**config.mk**
```make
export PLATFORM = ihp-sg13g2
export DESIGN_NAME = hazard_ctrl
export DESIGN_NICKNAME = d
export VERILOG_FILES = /design/src/rtl/core_pkg.sv /design/src/rtl/hazard_match.sv /design/src/rtl/hazard_ctrl.sv
export SDC_FILE = /design/constraint.sdc
export NUM_CORES = 1
export LEC_CHECK = 0
export ABC_AREA = 1
export BUFFER_PORTS_ARGS = -buffer_cell sg13g2_buf_1
export CAP_MARGIN = 20
export CORE_UTILIZATION = 50
export CTS_CLUSTER_SIZE = 8
export DETAILED_ROUTE_END_ITERATION = 12
export PLACE_DENSITY = 0.8
export SLEW_MARGIN = 20
export SYNTH_ARGS = -nofsm -noshare
export SYNTH_HDL_FRONTEND = slang
export SYNTH_SLANG_ARGS = --single-unit
export TNS_END_PERCENT = 100
```
**constraint.sdc**
```tcl
create_clock -name clk -period 1.5 [get_ports clk]
set_input_delay 0.15 -clock clk [delete_from_list [all_inputs] [get_ports clk]]
set_output_delay 0.15 -clock clk [all_outputs]
set_load 0.05 [all_outputs]
```
**src/rtl/core_pkg.sv**
```systemverilog
// rtl/core_pkg.sv - shared tracking-entry type and forward-select width helper for the hazard unit
package core_pkg;

  typedef struct packed {
    logic       valid;
    logic [4:0] rd;
    logic       load;
  } trk_entry_t;

  localparam trk_entry_t TRK_BUBBLE = '{valid: 1'b0, rd: 5'd0, load: 1'b0};

  // fwd selects 0 (register file) or a stage index 1..depth
  function automatic int fwd_w(input int depth);
    return $clog2(depth + 1);
  endfunction

endpackage

```
**src/rtl/hazard_match.sv**
```systemverilog
// rtl/hazard_match.sv - per-source youngest-match search over the tracking stages
// Forwarding decisions are compiled in only with HAZARD_CTRL_FWD_EN defined.
module hazard_match
  import core_pkg::*;
#(
  parameter int DEPTH = 3,
  parameter int FW    = fwd_w(DEPTH)
) (
  input  logic                   use_src,
  input  logic [4:0]             rs,
  input  trk_entry_t [DEPTH:1]   trk,
  output logic [FW-1:0]          fwd,
  output logic                   hazard
);

  logic          hit;
  logic          is_load;
  logic [FW-1:0] idx;

  // Scan oldest to youngest so the last hit written is the youngest match.
  always_comb begin
    hit     = 1'b0;
    is_load = 1'b0;
    idx     = '0;
    for (int k = DEPTH; k >= 1; k--) begin
      if (use_src && rs != 5'd0 && trk[k].valid && trk[k].rd == rs) begin
        hit     = 1'b1;
        is_load = trk[k].load;
        idx     = FW'(k);
      end
    end
  end

`ifdef HAZARD_CTRL_FWD_EN
  logic fwd_ok;

  // A load result only exists once the entry has reached the last tracked stage.
  assign fwd_ok = !is_load || (idx == FW'(DEPTH));
  assign fwd    = (hit && fwd_ok) ? idx : '0;
  assign hazard = hit && !fwd_ok;
`else
  logic [FW:0] unused_sel;

  assign unused_sel = {idx, is_load};
  assign fwd        = '0;
  assign hazard     = hit;
`endif

endmodule

```
**src/rtl/hazard_ctrl.sv**
```systemverilog
// rtl/hazard_ctrl.sv - pipeline hazard unit: stall, flush and operand-forward selection
// Forwarding is enabled by defining HAZARD_CTRL_FWD_EN; otherwise any match stalls.
module hazard_ctrl
  import core_pkg::*;
#(
  parameter int DEPTH = 3,
  parameter int NREG  = 32,
  parameter int CW    = 16
) (
  input  logic                         clk,
  input  logic                         reset,
  input  logic                         dec_valid,
  input  logic [4:0]                   dec_rs1,
  input  logic [4:0]                   dec_rs2,
  input  logic                         dec_use1,
  input  logic                         dec_use2,
  input  logic [4:0]                   dec_rd,
  input  logic                         dec_wr,
  input  logic                         dec_load,
  input  logic                         br_taken,
  output logic                         stall_f,
  output logic                         stall_d,
  output logic                         flush_d,
  output logic                         flush_e,
  output logic [$clog2(DEPTH+1)-1:0]   fwd1,
  output logic [$clog2(DEPTH+1)-1:0]   fwd2,
  output logic [CW-1:0]                stall_cnt
);

  localparam int FW = fwd_w(DEPTH);

  trk_entry_t [DEPTH:1] trk;
  trk_entry_t           dec_entry;
  logic                 haz1, haz2;
  logic [FW-1:0]        m_fwd1, m_fwd2;
  logic                 stall;
  logic                 dec_tracked;

  hazard_match #(.DEPTH(DEPTH), .FW(FW)) u_match1 (
    .use_src (dec_use1),
    .rs      (dec_rs1),
    .trk     (trk),
    .fwd     (m_fwd1),
    .hazard  (haz1)
  );

  hazard_match #(.DEPTH(DEPTH), .FW(FW)) u_match2 (
    .use_src (dec_use2),
    .rs      (dec_rs2),
    .trk     (trk),
    .fwd     (m_fwd2),
    .hazard  (haz2)
  );

  // Outputs are held quiet while reset is asserted so nothing leaks from stale state.
  assign stall   = reset && dec_valid && (haz1 || haz2) && !br_taken;
  assign stall_f = stall;
  assign stall_d = stall;
  assign flush_d = reset && br_taken;
  assign flush_e = reset && br_taken;
  assign fwd1    = reset ? m_fwd1 : '0;
  assign fwd2    = reset ? m_fwd2 : '0;

  assign dec_tracked = dec_valid && dec_wr && dec_rd != 5'd0 && (int'(dec_rd) < NREG);
  assign dec_entry   = '{valid: 1'b1, rd: dec_rd, load: dec_load};

  always_ff @(posedge clk) begin
    if (!reset) begin
      trk       <= '0;
      stall_cnt <= '0;
    end else begin
      for (int k = DEPTH; k >= 2; k--) begin
        trk[k] <= trk[k-1];
      end
      // A redirect makes the instruction entering EX wrong-path, so it becomes a bubble.
      trk[1] <= (dec_tracked && !stall && !br_taken) ? dec_entry : TRK_BUBBLE;
      if (stall && stall_cnt != '1) begin
        stall_cnt <= stall_cnt + 1'b1;
      end
    end
  end

endmodule

```
# ---- Word-level counts from Yosys, hierarchy flattened
# Cells that the tools add are included.
dict set report word_totals {
  register_bits 34
  latchBits 0
  mem_bits_rw 0
  mem_bits_ro 0
  inputBits 23
  output_inout_bits 24
  word_cells 52
  memories 0
}
dict set report op_classes {
  n_addsub 1
  n_mul 0
  div 0
  magnitude_cmp 0
  n_eq_ne 7
  n_shift 0
  mux 7
  bitwise 0
  n_reduce_logical 30
}
# op count
set op_table {}
lappend op_table {{$eq 5x5->1} 6}
lappend op_table {{$logic_and 1x1->1} 23}
lappend op_table {{$add 16x1->16 const B} 1}
lappend op_table {{$ne 16x16->1 const B} 1}
lappend op_table {{$reduce_bool 5->1} 3}
lappend op_table {{$mux 7} 1}
lappend op_table {{$mux 1} 6}
lappend op_table {{$logic_not 1->1} 2}
lappend op_table {{$reduce_and 2->1} 1}
lappend op_table {{$logic_or 1x1->1} 1}

# ---- Depth between registers and ports, before layout
# Gate-level depths: netlist of the first run.
dict set report depth {
  word_depth 14
  ltp_mapped 15
  ltp_nobuf 14
}

# ---- Hierarchy
# A second synthesis of the first run with hierarchy kept.
dict set report hier_totals {
  cells_unflattened 315
  hier_area_um2 4167.7
}
# mod n_inst cells_per_inst area_per_inst_um2 seq_area_each_um2
set modules_own_cells {}
lappend modules_own_cells {hazard_ctrl 1 193 3111.7 1812.6}
lappend modules_own_cells {hazard_match 2 61 528.0 0.0}

# ---- Worst setup path before layout of the first run
# No wires, ideal clock.
dict set report synth_timing {
  path_kind {reg2reg}
  from {reg stall_cnt[1]}
  to {reg stall_cnt[1]}
  arrival_time_ns 1.634
  slack_ns -0.255
  path_stages_with_launch 13
  synth_period_minus_slack_ns 1.755
  path_cell_list {dfrbpq_1 -> nand3_1 -> nor3_2 -> nand4_1 -> nor2_2 -> nand3_1 -> nor3_2 -> nand3_1 -> buf_4 -> buf_8 -> nand3_1 -> nand2_1 -> nor2_1}
}
dict set report synth_between {
  elab_chain_len 2
  elab_cells_between_ends 3
  classes_between {1 x add/sub; 1 x eq/ne; 1 x reduce/logical}
}
# item line_no
set synth_rtl {}
lappend synth_rtl {{start: declaration} hazard_ctrl.sv:27} ;# output logic [CW-1:0] stall_cnt
lappend synth_rtl {{start signal: assignment} hazard_ctrl.sv:78} ;# stall_cnt <= stall_cnt + 1'b1;
lappend synth_rtl {{parallel branches: the longest is 2 deep, another holds $add 16x1->16} -}
# Several ways; the timed one is not identified.
# A chain may end at the register's enable or synchronous reset.

# ---- Worst setup path in the final report of the first run
dict set report layout_timing {
  from {reg stall_cnt[3]}
  to {reg stall_cnt[12]}
}
# The elaborated chain is that of the path after synthesis.

==> results_dict.tcl, run 1 <==
set metrics [dict create \
    status "complete, but fails checks" \
    violations "negative setup slack" \
    final_nets 418 \
    p_total_mw 1.79 \
    grtUsageTotal 0.0643 \
    setup_viol 16 \
    tap-cell-count 0 \
    area_growth_pct 28.7 \
    fin_ws_ps -87.5 \
    avgSynthCellArea_um2 13.2 \
    path_class "register to register" \
    synth.distinct_cells 25 \
    grt_pass1_wl_um 10600 \
    hold_depth 2 \
    dp.cells 371 \
    portBuffers 41 \
    grt_max_degree 9 \
    antennaDiodeCount 0 \
    clock_skew_ps 5.91 \
    synthesis.area_um2 3750 \
    final_antenna_net_count 0 \
    drc 0 \
    synth_top_area_cell "dfrbpq_1" \
    max_freq_mhz 630 \
    hold_end "trk[5]" \
    die_h_um 122 \
    dp.final_hpwl_um 5380 \
    drtIter0Drc 43 \
    dr.pass1.iters 4 \
    synth_area_leaders "dfrbpq_1 44%, nand2_1 11%, inv_1 7.1%" \
    clock_latency_ps 220 \
    max-slew-margin-rel 0.907 \
    htreeDepth 3 \
    grt_pass1_vias 1920 \
    finalNonFillerCells 399 \
    die_w_um 122 \
    initial_core_util 0.525 \
    r2r_cells 12 \
    yosys_register_bits 34 \
    wirelength_um 7040 \
    fp.dieArea_um2 14800 \
    power.static_leakage_nw 161 \
    worstPathRequired_ps 1600 \
    numCtsBuffers 9 \
    cp-start-kind "register" \
    crit_path_end_kind "register" \
    period_needed_ps 1590 \
    cts_tree "built" \
    drv_slew 0 \
    antenna_found_initial 0 \
    min_path_type "input port to register" \
    io_pins 47 \
    synth_warnings 1 \
    cts.sinks 34 \
    cts_root_buffer "buf_4" \
    peakVddDrop_uv 3060 \
    dp_slack_ps -20.0 \
    crit_arrival_ps 1690 \
    grt_overflow_total 0 \
    synth_top_area_share 0.444 \
    drv_fanout 0 \
    rsz0062_at_grt "true" \
    min_period_over_period 1.06 \
    hold_start "dec_rd[4]" \
    cap_violations 0 \
    post_drt_wl_per_cell_um 17.7 \
    cts.path.max_buffers 2 \
    fp-row-count 22 \
    finalHoldViolCount 0 \
    yosysSeqAreaShare 0.444 \
    vias 1963 \
    clk_pin_slew_ps 40 \
    worstMarginPinSlew_ps 233 \
    rr_startpoint "stall_cnt[3]" \
    worst-path-max-fanout 6 \
    drive_above_1_share 0.110 \
    reg2reg_slack_ps -90 \
    core_um2 7150 \
    p_per_area_nw_per_um2 371 \
    drt-vias-per-instance 4.92 \
    place.gp.congestion 0.523 \
    fin_setup_tns_ps -659 \
    reg2reg_to "stall_cnt[12]" \
    netlist_instances 285 \
]
[power breakdown]
part | switching [mW] | internal [mW] | total, mW
Combinational | 0.0721 | 0.0345 | 0.107
Sequential | 0.00326 | 1.23 | 1.23
Clock | 0.219 | 0.231 | 0.450
Total | 0.294 | 1.50 | 1.79
[Yosys cell counts (all sizes together)]
| master | instances |
|---|---|
| nor2b | 18 |
| tiehi | 1 |
| inv | 49 |
| nor2 | 30 |
| and2 | 1 |
| buf | 12 |
| tielo | 1 |
| nand2b | 4 |
| xor2 | 7 |
| o21ai | 6 |
| a22oi | 1 |
| nand3 | 18 |
| dfrbpq | 34 |
| a21oi | 14 |
| nand3b | 1 |
| nor3 | 16 |
| nand4 | 5 |
| xnor2 | 8 |
| nand2 | 55 |
| nor4 | 4 |
[worst max-delay path by stage]
stage	start	endpoint	slack (ps)	cells after the start
floorplan	stall_cnt[1]	stall_cnt[6]	-140	12
global placement	dec_rs2[4]	stall_cnt[4]	30	12
detailed placement	stall_cnt[0]	stall_cnt[2]	-20	10
CTS	stall_cnt[0]	stall_cnt[1]	-2	13
global route	stall_cnt[2]	stall_cnt[12]	-200	12
finish	stall_cnt[3]	stall_cnt[12]	-90	12
[critical path, stage by stage, from the launching register on]
cell and delay (ps):
dfrbpq_1 200, inv_1 80, nor3_2 130, nand4_1 150, buf_2 140, nor2_2 60, nand3_1 120, nor3_2 110
nand3_1 120, buf_2 140, nand3_1 60, nand2_1 90, nor2_2 70
[layer usage]
metal | wire [um] | vias to the layer above | track usage
Metal5 | 0 | - | 0
Metal4 | 209 | 0 | 0.00193
Metal3 | 3010 | 45 | 0.103
Metal2 | 3830 | 824 | 0.159
Metal1 | - | 1094 | -
[metrics by stage]
step | instance area, um^2 | hold slack, ps | util
2_1_floorplan | 4020 | 240 | -
3_3_place_gp | 4390 | 273 | 0.615
3_5_place_dp | 4390 | 277 | 0.615
4_1_cts | 4580 | 81.2 | 0.642
5_1_grt | 4830 | 66.0 | 0.676
6_report | 4830 | 86.7 | 0.676
[what timing repair did]
item	4_1_cts	5_1_grt
setup buffers	0	13
hold buffers	0	0
cloned	0	0
setup endpoints to repair	5	18
gates resized for setup	5	21
pin swaps	1	11
[cell families (layout without fill, tap and decap cells)]
group / Yosys count / count (layout) / synth area share
AO/OA/AOI/OAI: 21 / 21 / 0.0512
XOR/XNOR: 15 / 15 / 0.0580
buffers and inverters: 61 / 139 / 0.105
flip-flops: 34 / 34 / 0.444
other: 2 / 38 / 0.00387
AND/OR/NAND/NOR: 152 / 152 / 0.338
[flip-flops by register name (all words and copies together) (netlist names)]
| register | count |
|---|---|
| stall_cnt | 16 |
| trk | 18 |
[final cells by class]
| type | instances | area, um^2 |
|---|---|---|
| clock buffers | 9 | 131 |
| clock inverters | 6 | 32.7 |
| fillers | 393 | 2320 |
| inverters | 49 | 274 |
| multi-input cells | 188 | 1750 |
| flip-flops and latches | 34 | 1670 |
| tie cells | 38 | 276 |
| repair buffers | 75 | 688 |
[placed cells by master, fill, tap and decap left out]
cell,instances
a21oi_1,13
a21oi_2,1
a22oi_1,1
and2_1,1
buf_1,65
buf_16,3
buf_2,4
buf_4,12
dfrbpq_1,29
dfrbpq_2,5
inv_1,53
inv_2,1
inv_4,1
nand2_1,51
nand2_2,4
nand2b_1,4
nand3_1,18
nand3b_1,1
nand4_1,5
nor2_1,25
nor2_2,5
nor2b_1,18
nor3_1,9
nor3_2,7
nor4_1,3
nor4_2,1
o21ai_1,6
tiehi,34
tielo,4
xnor2_1,8
xor2_1,7
Power figures use the tool's default switching activity.
==> run 2: changes to the inputs <==
Settings changed: CORE_UTILIZATION 50 to 56, PLACE_DENSITY 0.8 to 0.85, SKIP_LAST_GASP from default to 1.
Clock period 1.5 ns to 1.6 ns, I/O delays scaled along.
==> results_dict.tcl, run 2 (synthesis gave the netlist of run 1 again) <==
set metrics [dict create \
    dr.pass1.iters 4 \
    worstPathRequired_ps 1690 \
    path_class "register to register" \
    drv_fanout 0 \
    r2r_cells 13 \
    ctsHoldBuffers 0 \
    grt_overflow_total 0 \
    clock_skew_ps 4.80 \
    post_drt_wl_per_cell_um 17.9 \
    cts_root_buffer "buf_4" \
    grt_pass1_vias 1846 \
    p_per_area_nw_per_um2 360 \
    drv_slew 0 \
    drt-vias-per-instance 4.94 \
    worstMarginPinSlew_ps 238 \
    grtUsagemetal3 0.112 \
    grtUsageTotal 0.0706 \
    fp-row-count 21 \
    grt.metal4_usage 0 \
    cp-start-kind "register" \
    max_stage_delay_ps 210 \
    dp.cells 364 \
    finalHoldViolCount 0 \
    clk_pin_slew_ps 40 \
    htreeDepth 3 \
    grt_pass1_wl_um 10900 \
    rr_startpoint "stall_cnt[1]" \
    dpl_cell_area_um2 4350 \
    grt_max_degree 9 \
    portBuffers 41 \
    antenna_found_initial 0 \
    period_needed_ps 1630 \
    regMostFlops "trk" \
    max_freq_mhz 612 \
    area_growth_pct 24.5 \
    cap_violations 0 \
    power.static_leakage_nw 134 \
    fin_ws_ps -34.7 \
    tap-cell-count 0 \
    status "complete, but fails checks" \
    crit_path_end_kind "register" \
    largest_reg_flops 18 \
    vias 1913 \
    dp.final_hpwl_um 5450 \
    min_path_type "input port to register" \
    finalNonFillerCells 387 \
    cts_tree "built" \
    cts.sinks 34 \
    crit_arrival_ps 1730 \
    min_period_over_period 1.02 \
    cts.path.max_buffers 2 \
    drive_above_1_share 0.0930 \
    fillers 318 \
    cp_slowest_cell "dfrbpq_2" \
    worst-path-max-fanout 6 \
    drtIter0Drc 69 \
    cp_common_cell "nand3_1" \
    final_area_um2 4670 \
    wirelength_um 6910 \
    final_antenna_net_count 0 \
    rsz0062_at_grt "true" \
    core_um2 6480 \
    peakVddDrop_uv 4780 \
    hold_depth 2 \
    antennaDiodeCount 0 \
    place.gp.congestion 0.520 \
    initial_core_util 0.580 \
    hold_start "dec_rd[2]" \
    violations "negative setup slack" \
    clock_latency_ps 220 \
    io_pins 47 \
    die_w_um 117 \
    max-slew-margin-rel 0.905 \
    drc 0 \
    die_h_um 117 \
    final_cell_mix "54 x inv_1, 54 x buf_1, 50 x nand2_1, 34 x tiehi, 30 x dfrbpq_1" \
    crit_start "stall_cnt[1]" \
    grt.busiest_layer "Metal2" \
    cp_cell_sequence "nand3_1 -> nor3_2 -> nand4_1 -> buf_2 -> nor2_2 -> nand3_1 -> nor3_2 -> nand3_1 -> buf_4 -> buf_8 -> nand2_1 -> nand2_1 -> a21oi_1" \
    p_total_mw 1.68 \
    fp.dieArea_um2 13700 \
    setup_viol 3 \
    numCtsBuffers 9 \
    reg_top3 "trk (18), stall_cnt (16)" \
    globalRoutemetal2Util 0.179 \
    postLayoutCoreUtil 0.721 \
    final_nets 406 \
]
-- run 2: changes by cell type in the layout (fill, tap and decap cells not counted), sizes merged --
cell	delta
buf	-12
-- run 2: cell type report --
cell class	instances	area [um^2]	share of cell area
inverter	49	272	0.0583
multi-input combinational	188	1720	0.367
clock inverter	6	32.7	0.00699
tie	38	276	0.0590
timing repair buffer	63	572	0.122
sequential	34	1670	0.358
clock buffer	9	131	0.0280
-- run 2: path summary, 6_finish.rpt --
kind	to	slack [ps]
min	trk[3]	100
max	stall_cnt[0]	-30
min reg2reg	trk[13]	290
max reg2reg	stall_cnt[0]	-30
-- run 2: power breakdown --
| part | switching, mW | internal (mW) |
|---|---|---|
| Clock | 0.211 | 0.217 |
| Combinational | 0.0651 | 0.0309 |
| Sequential | 0.00319 | 1.15 |
| Total | 0.279 | 1.40 |
-- run 2: routing by layer --
metal / wire length [um] / part of all wire
Metal4: 129 / 0.019
Metal5: 11 / 0.0016
Metal3: 3030 / 0.44
Metal2: 3740 / 0.54
-- run 2: what timing repair did --
| action | CTS | global route |
|---|---|---|
| setup buffers | 1 | 7 |
| pin swaps | 1 | 9 |
| endpoints found under the setup margin | 8 | 17 |
| cloned | 0 | 0 |
| gates resized for setup | 2 | 17 |
-- run 2: per-stage QoR --
step / hold WS, ps / setup WS (ps) / setup TNS (ps)
CTS: 88.6 / 10.7 / 0
global placement: 274 / 60.4 / 0
floorplan: 250 / -42.9 / -272
finish: 95.6 / -34.7 / -58.4
detailed placement: 284 / -19.1 / -28.1
global route: 71.7 / -207 / -1950
-- run 2: critical path: cells and delay by family, from the launching register on --
family	cells	cell delay, ps
AO/OA/AOI/OAI	1	80
buffers and inverters	3	330
flip-flops	1	210
AND/OR/NAND/NOR	9	890
==> run 3: changes to the inputs <==
Settings changed: CTS_CLUSTER_DIAMETER from default to 40, GPL_TIMING_DRIVEN from default to 0, SKIP_CTS_REPAIR_TIMING from default to 1.
==> results_dict.tcl, run 3 (synthesis gave the netlist of run 1 again) <==
set metrics [dict create \
    status "complete, but fails checks" \
    violations "negative setup slack" \
    dp.cells 368 \
    rr_startpoint "stall_cnt[2]" \
    cts.path.max_buffers 2 \
    die_w_um 117 \
    htreeDepth 3 \
    grt_overflow_total 0 \
    numCtsBuffers 9 \
    fillers 302 \
    crit_path_end_kind "register" \
    area_growth_pct 31.3 \
    reg2reg_slack_ps -150 \
    grt_pass1_vias 1931 \
    reg2reg_to "stall_cnt[11]" \
    min_period_over_period 1.09 \
    final_cell_mix "74 x buf_1, 54 x inv_1, 49 x nand2_1, 34 x tiehi, 26 x nor2_1" \
    tap-cell-count 0 \
    cts_tree "built" \
    max_freq_mhz 572 \
    drv_slew 0 \
    setup_viol 15 \
    drc 0 \
    clock_latency_ps 220 \
    min_path_type "input port to register" \
    period_needed_ps 1750 \
    drv_fanout 0 \
    crit_arrival_ps 1850 \
    clock_skew_ps 7.59 \
    r2r_cells 14 \
    initial_core_util 0.580 \
    final_antenna_net_count 0 \
    power_switching_mw 0.286 \
    finalNonFillerCells 411 \
    die_h_um 117 \
    crit_start "stall_cnt[2]" \
    path_class "register to register" \
    worstMarginPinSlew_ps 230 \
    reg_top3 "trk (18), stall_cnt (16)" \
    seqPwrFrac 0.684 \
    cp-start-kind "register" \
    fin_setup_tns_ps -1640 \
    swShare 0.169 \
    regMostFlops "trk" \
    cts.sinks 34 \
    top_layer "Metal5" \
    p_per_area_nw_per_um2 344 \
    pwr-share-clk 0.253 \
    io_pins 47 \
    finalHoldViolCount 0 \
    peakVddDrop_uv 3550 \
    dr.pass1.iters 4 \
    worst-path-max-fanout 8 \
    antenna_found_initial 0 \
    grtUsageTotal 0.0726 \
    rsz0062_at_grt "true" \
    cp-endpoint "stall_cnt[11]" \
    drt-vias-per-instance 5.27 \
    core_um2 6480 \
    grt_pass1_wl_um 11400 \
    final_nets 430 \
    antennaDiodeCount 0 \
    fp.dieArea_um2 13700 \
    clk_pin_slew_ps 40 \
    wirelength_um 7940 \
    hold_depth 2 \
    postLayoutCoreUtil 0.761 \
    grt_max_degree 9 \
    largest_reg_flops 18 \
    drtIter0Drc 73 \
    fp-row-count 21 \
    max-slew-margin-rel 0.908 \
    post_drt_wl_per_cell_um 19.3 \
    combinationalPowerShare 0.063 \
    cap_violations 0 \
    place.gp.congestion 0.520 \
    cts_root_buffer "buf_4" \
    worstPathRequired_ps 1710 \
    portBuffers 41 \
    drive_above_1_share 0.124 \
    power.static_leakage_nw 122 \
    internal_power_mw 1.41 \
    dp.final_hpwl_um 5560 \
    wl_metal4_um 399 \
    wl_metal3_um 3330 \
    vias 2167 \
    p_total_mw 1.69 \
    fin_ws_ps -148 \
    layout_commonest_cell "buf_1" \
    metal2Wirelength_um 4200 \
]
## run 3: cell types whose count changed in the layout (fill, tap and decap cells not counted), moves of 3 or more
cell      before  now
buf_1         54   74
dfrbpq_1      30   24
dfrbpq_2       4   10
buf_2          1    4
nor3_1        12    9
nor3_2         4    7
## run 3: cell type report
type / instances / area, um^2 / share of cell area
tie: 38 / 276 / 0.0560
inverter: 49 / 269 / 0.0545
buffer: 12 / 138 / 0.0280
timing repair buffer: 75 / 651 / 0.132
clock inverter: 6 / 32.7 / 0.00663
clock buffer: 9 / 131 / 0.0265
multi-input combinational: 188 / 1750 / 0.355
sequential: 34 / 1680 / 0.342
## run 3: metal layers
metal | up-vias | global-route usage
Metal3 | 93 | 0.115
Metal5 | - | 0
Metal4 | 2 | 0
Metal2 | 953 | 0.184
Metal1 | 1119 | -
## run 3: power by group through the flow
stage	Combinational [mW]	Sequential, mW	Clock, mW
after floorplan	0.0652	1.17	0
after CTS	0.0996	1.16	0.435
after global routing	0.118	1.16	0.476
after global placement	0.0948	1.17	0
final	0.107	1.16	0.429
after detailed placement	0.0995	1.17	0
## run 3: critical path, stage by stage (launching register included)
cell      delay [ps]
dfrbpq_2         200
nand3_1          140
nor3_2           150
nand4_1          130
buf_2            120
nor2_2            70
nand3_1          140
nor3_2           140
nand3_1          120
buf_4            110
buf_8             80
buf_16            70
nand3_1           40
nand2_1           70
nor2_2            60
## run 3: worst min-delay path by stage
| stage | start | endpoint |
|---|---|---|
| global placement | trk[9] | trk[16] |
| floorplan | dec_rd[0] | trk[1] |
| detailed placement | trk[9] | trk[16] |
| global route | dec_rd[2] | trk[3] |
| finish | dec_rd[4] | trk[5] |
| CTS | dec_rd[3] | trk[4] |
## run 3: per-stage QoR
stage	worst slack (ps)	instance area [um^2]	hold slack, ps
4_1_cts	-502	4530	95.9
3_5_place_dp	-380	4360	274
5_1_grt	-273	4930	90.8
3_3_place_gp	-159	4320	275
2_1_floorplan	-42.9	4020	250
6_report	-148	4930	102
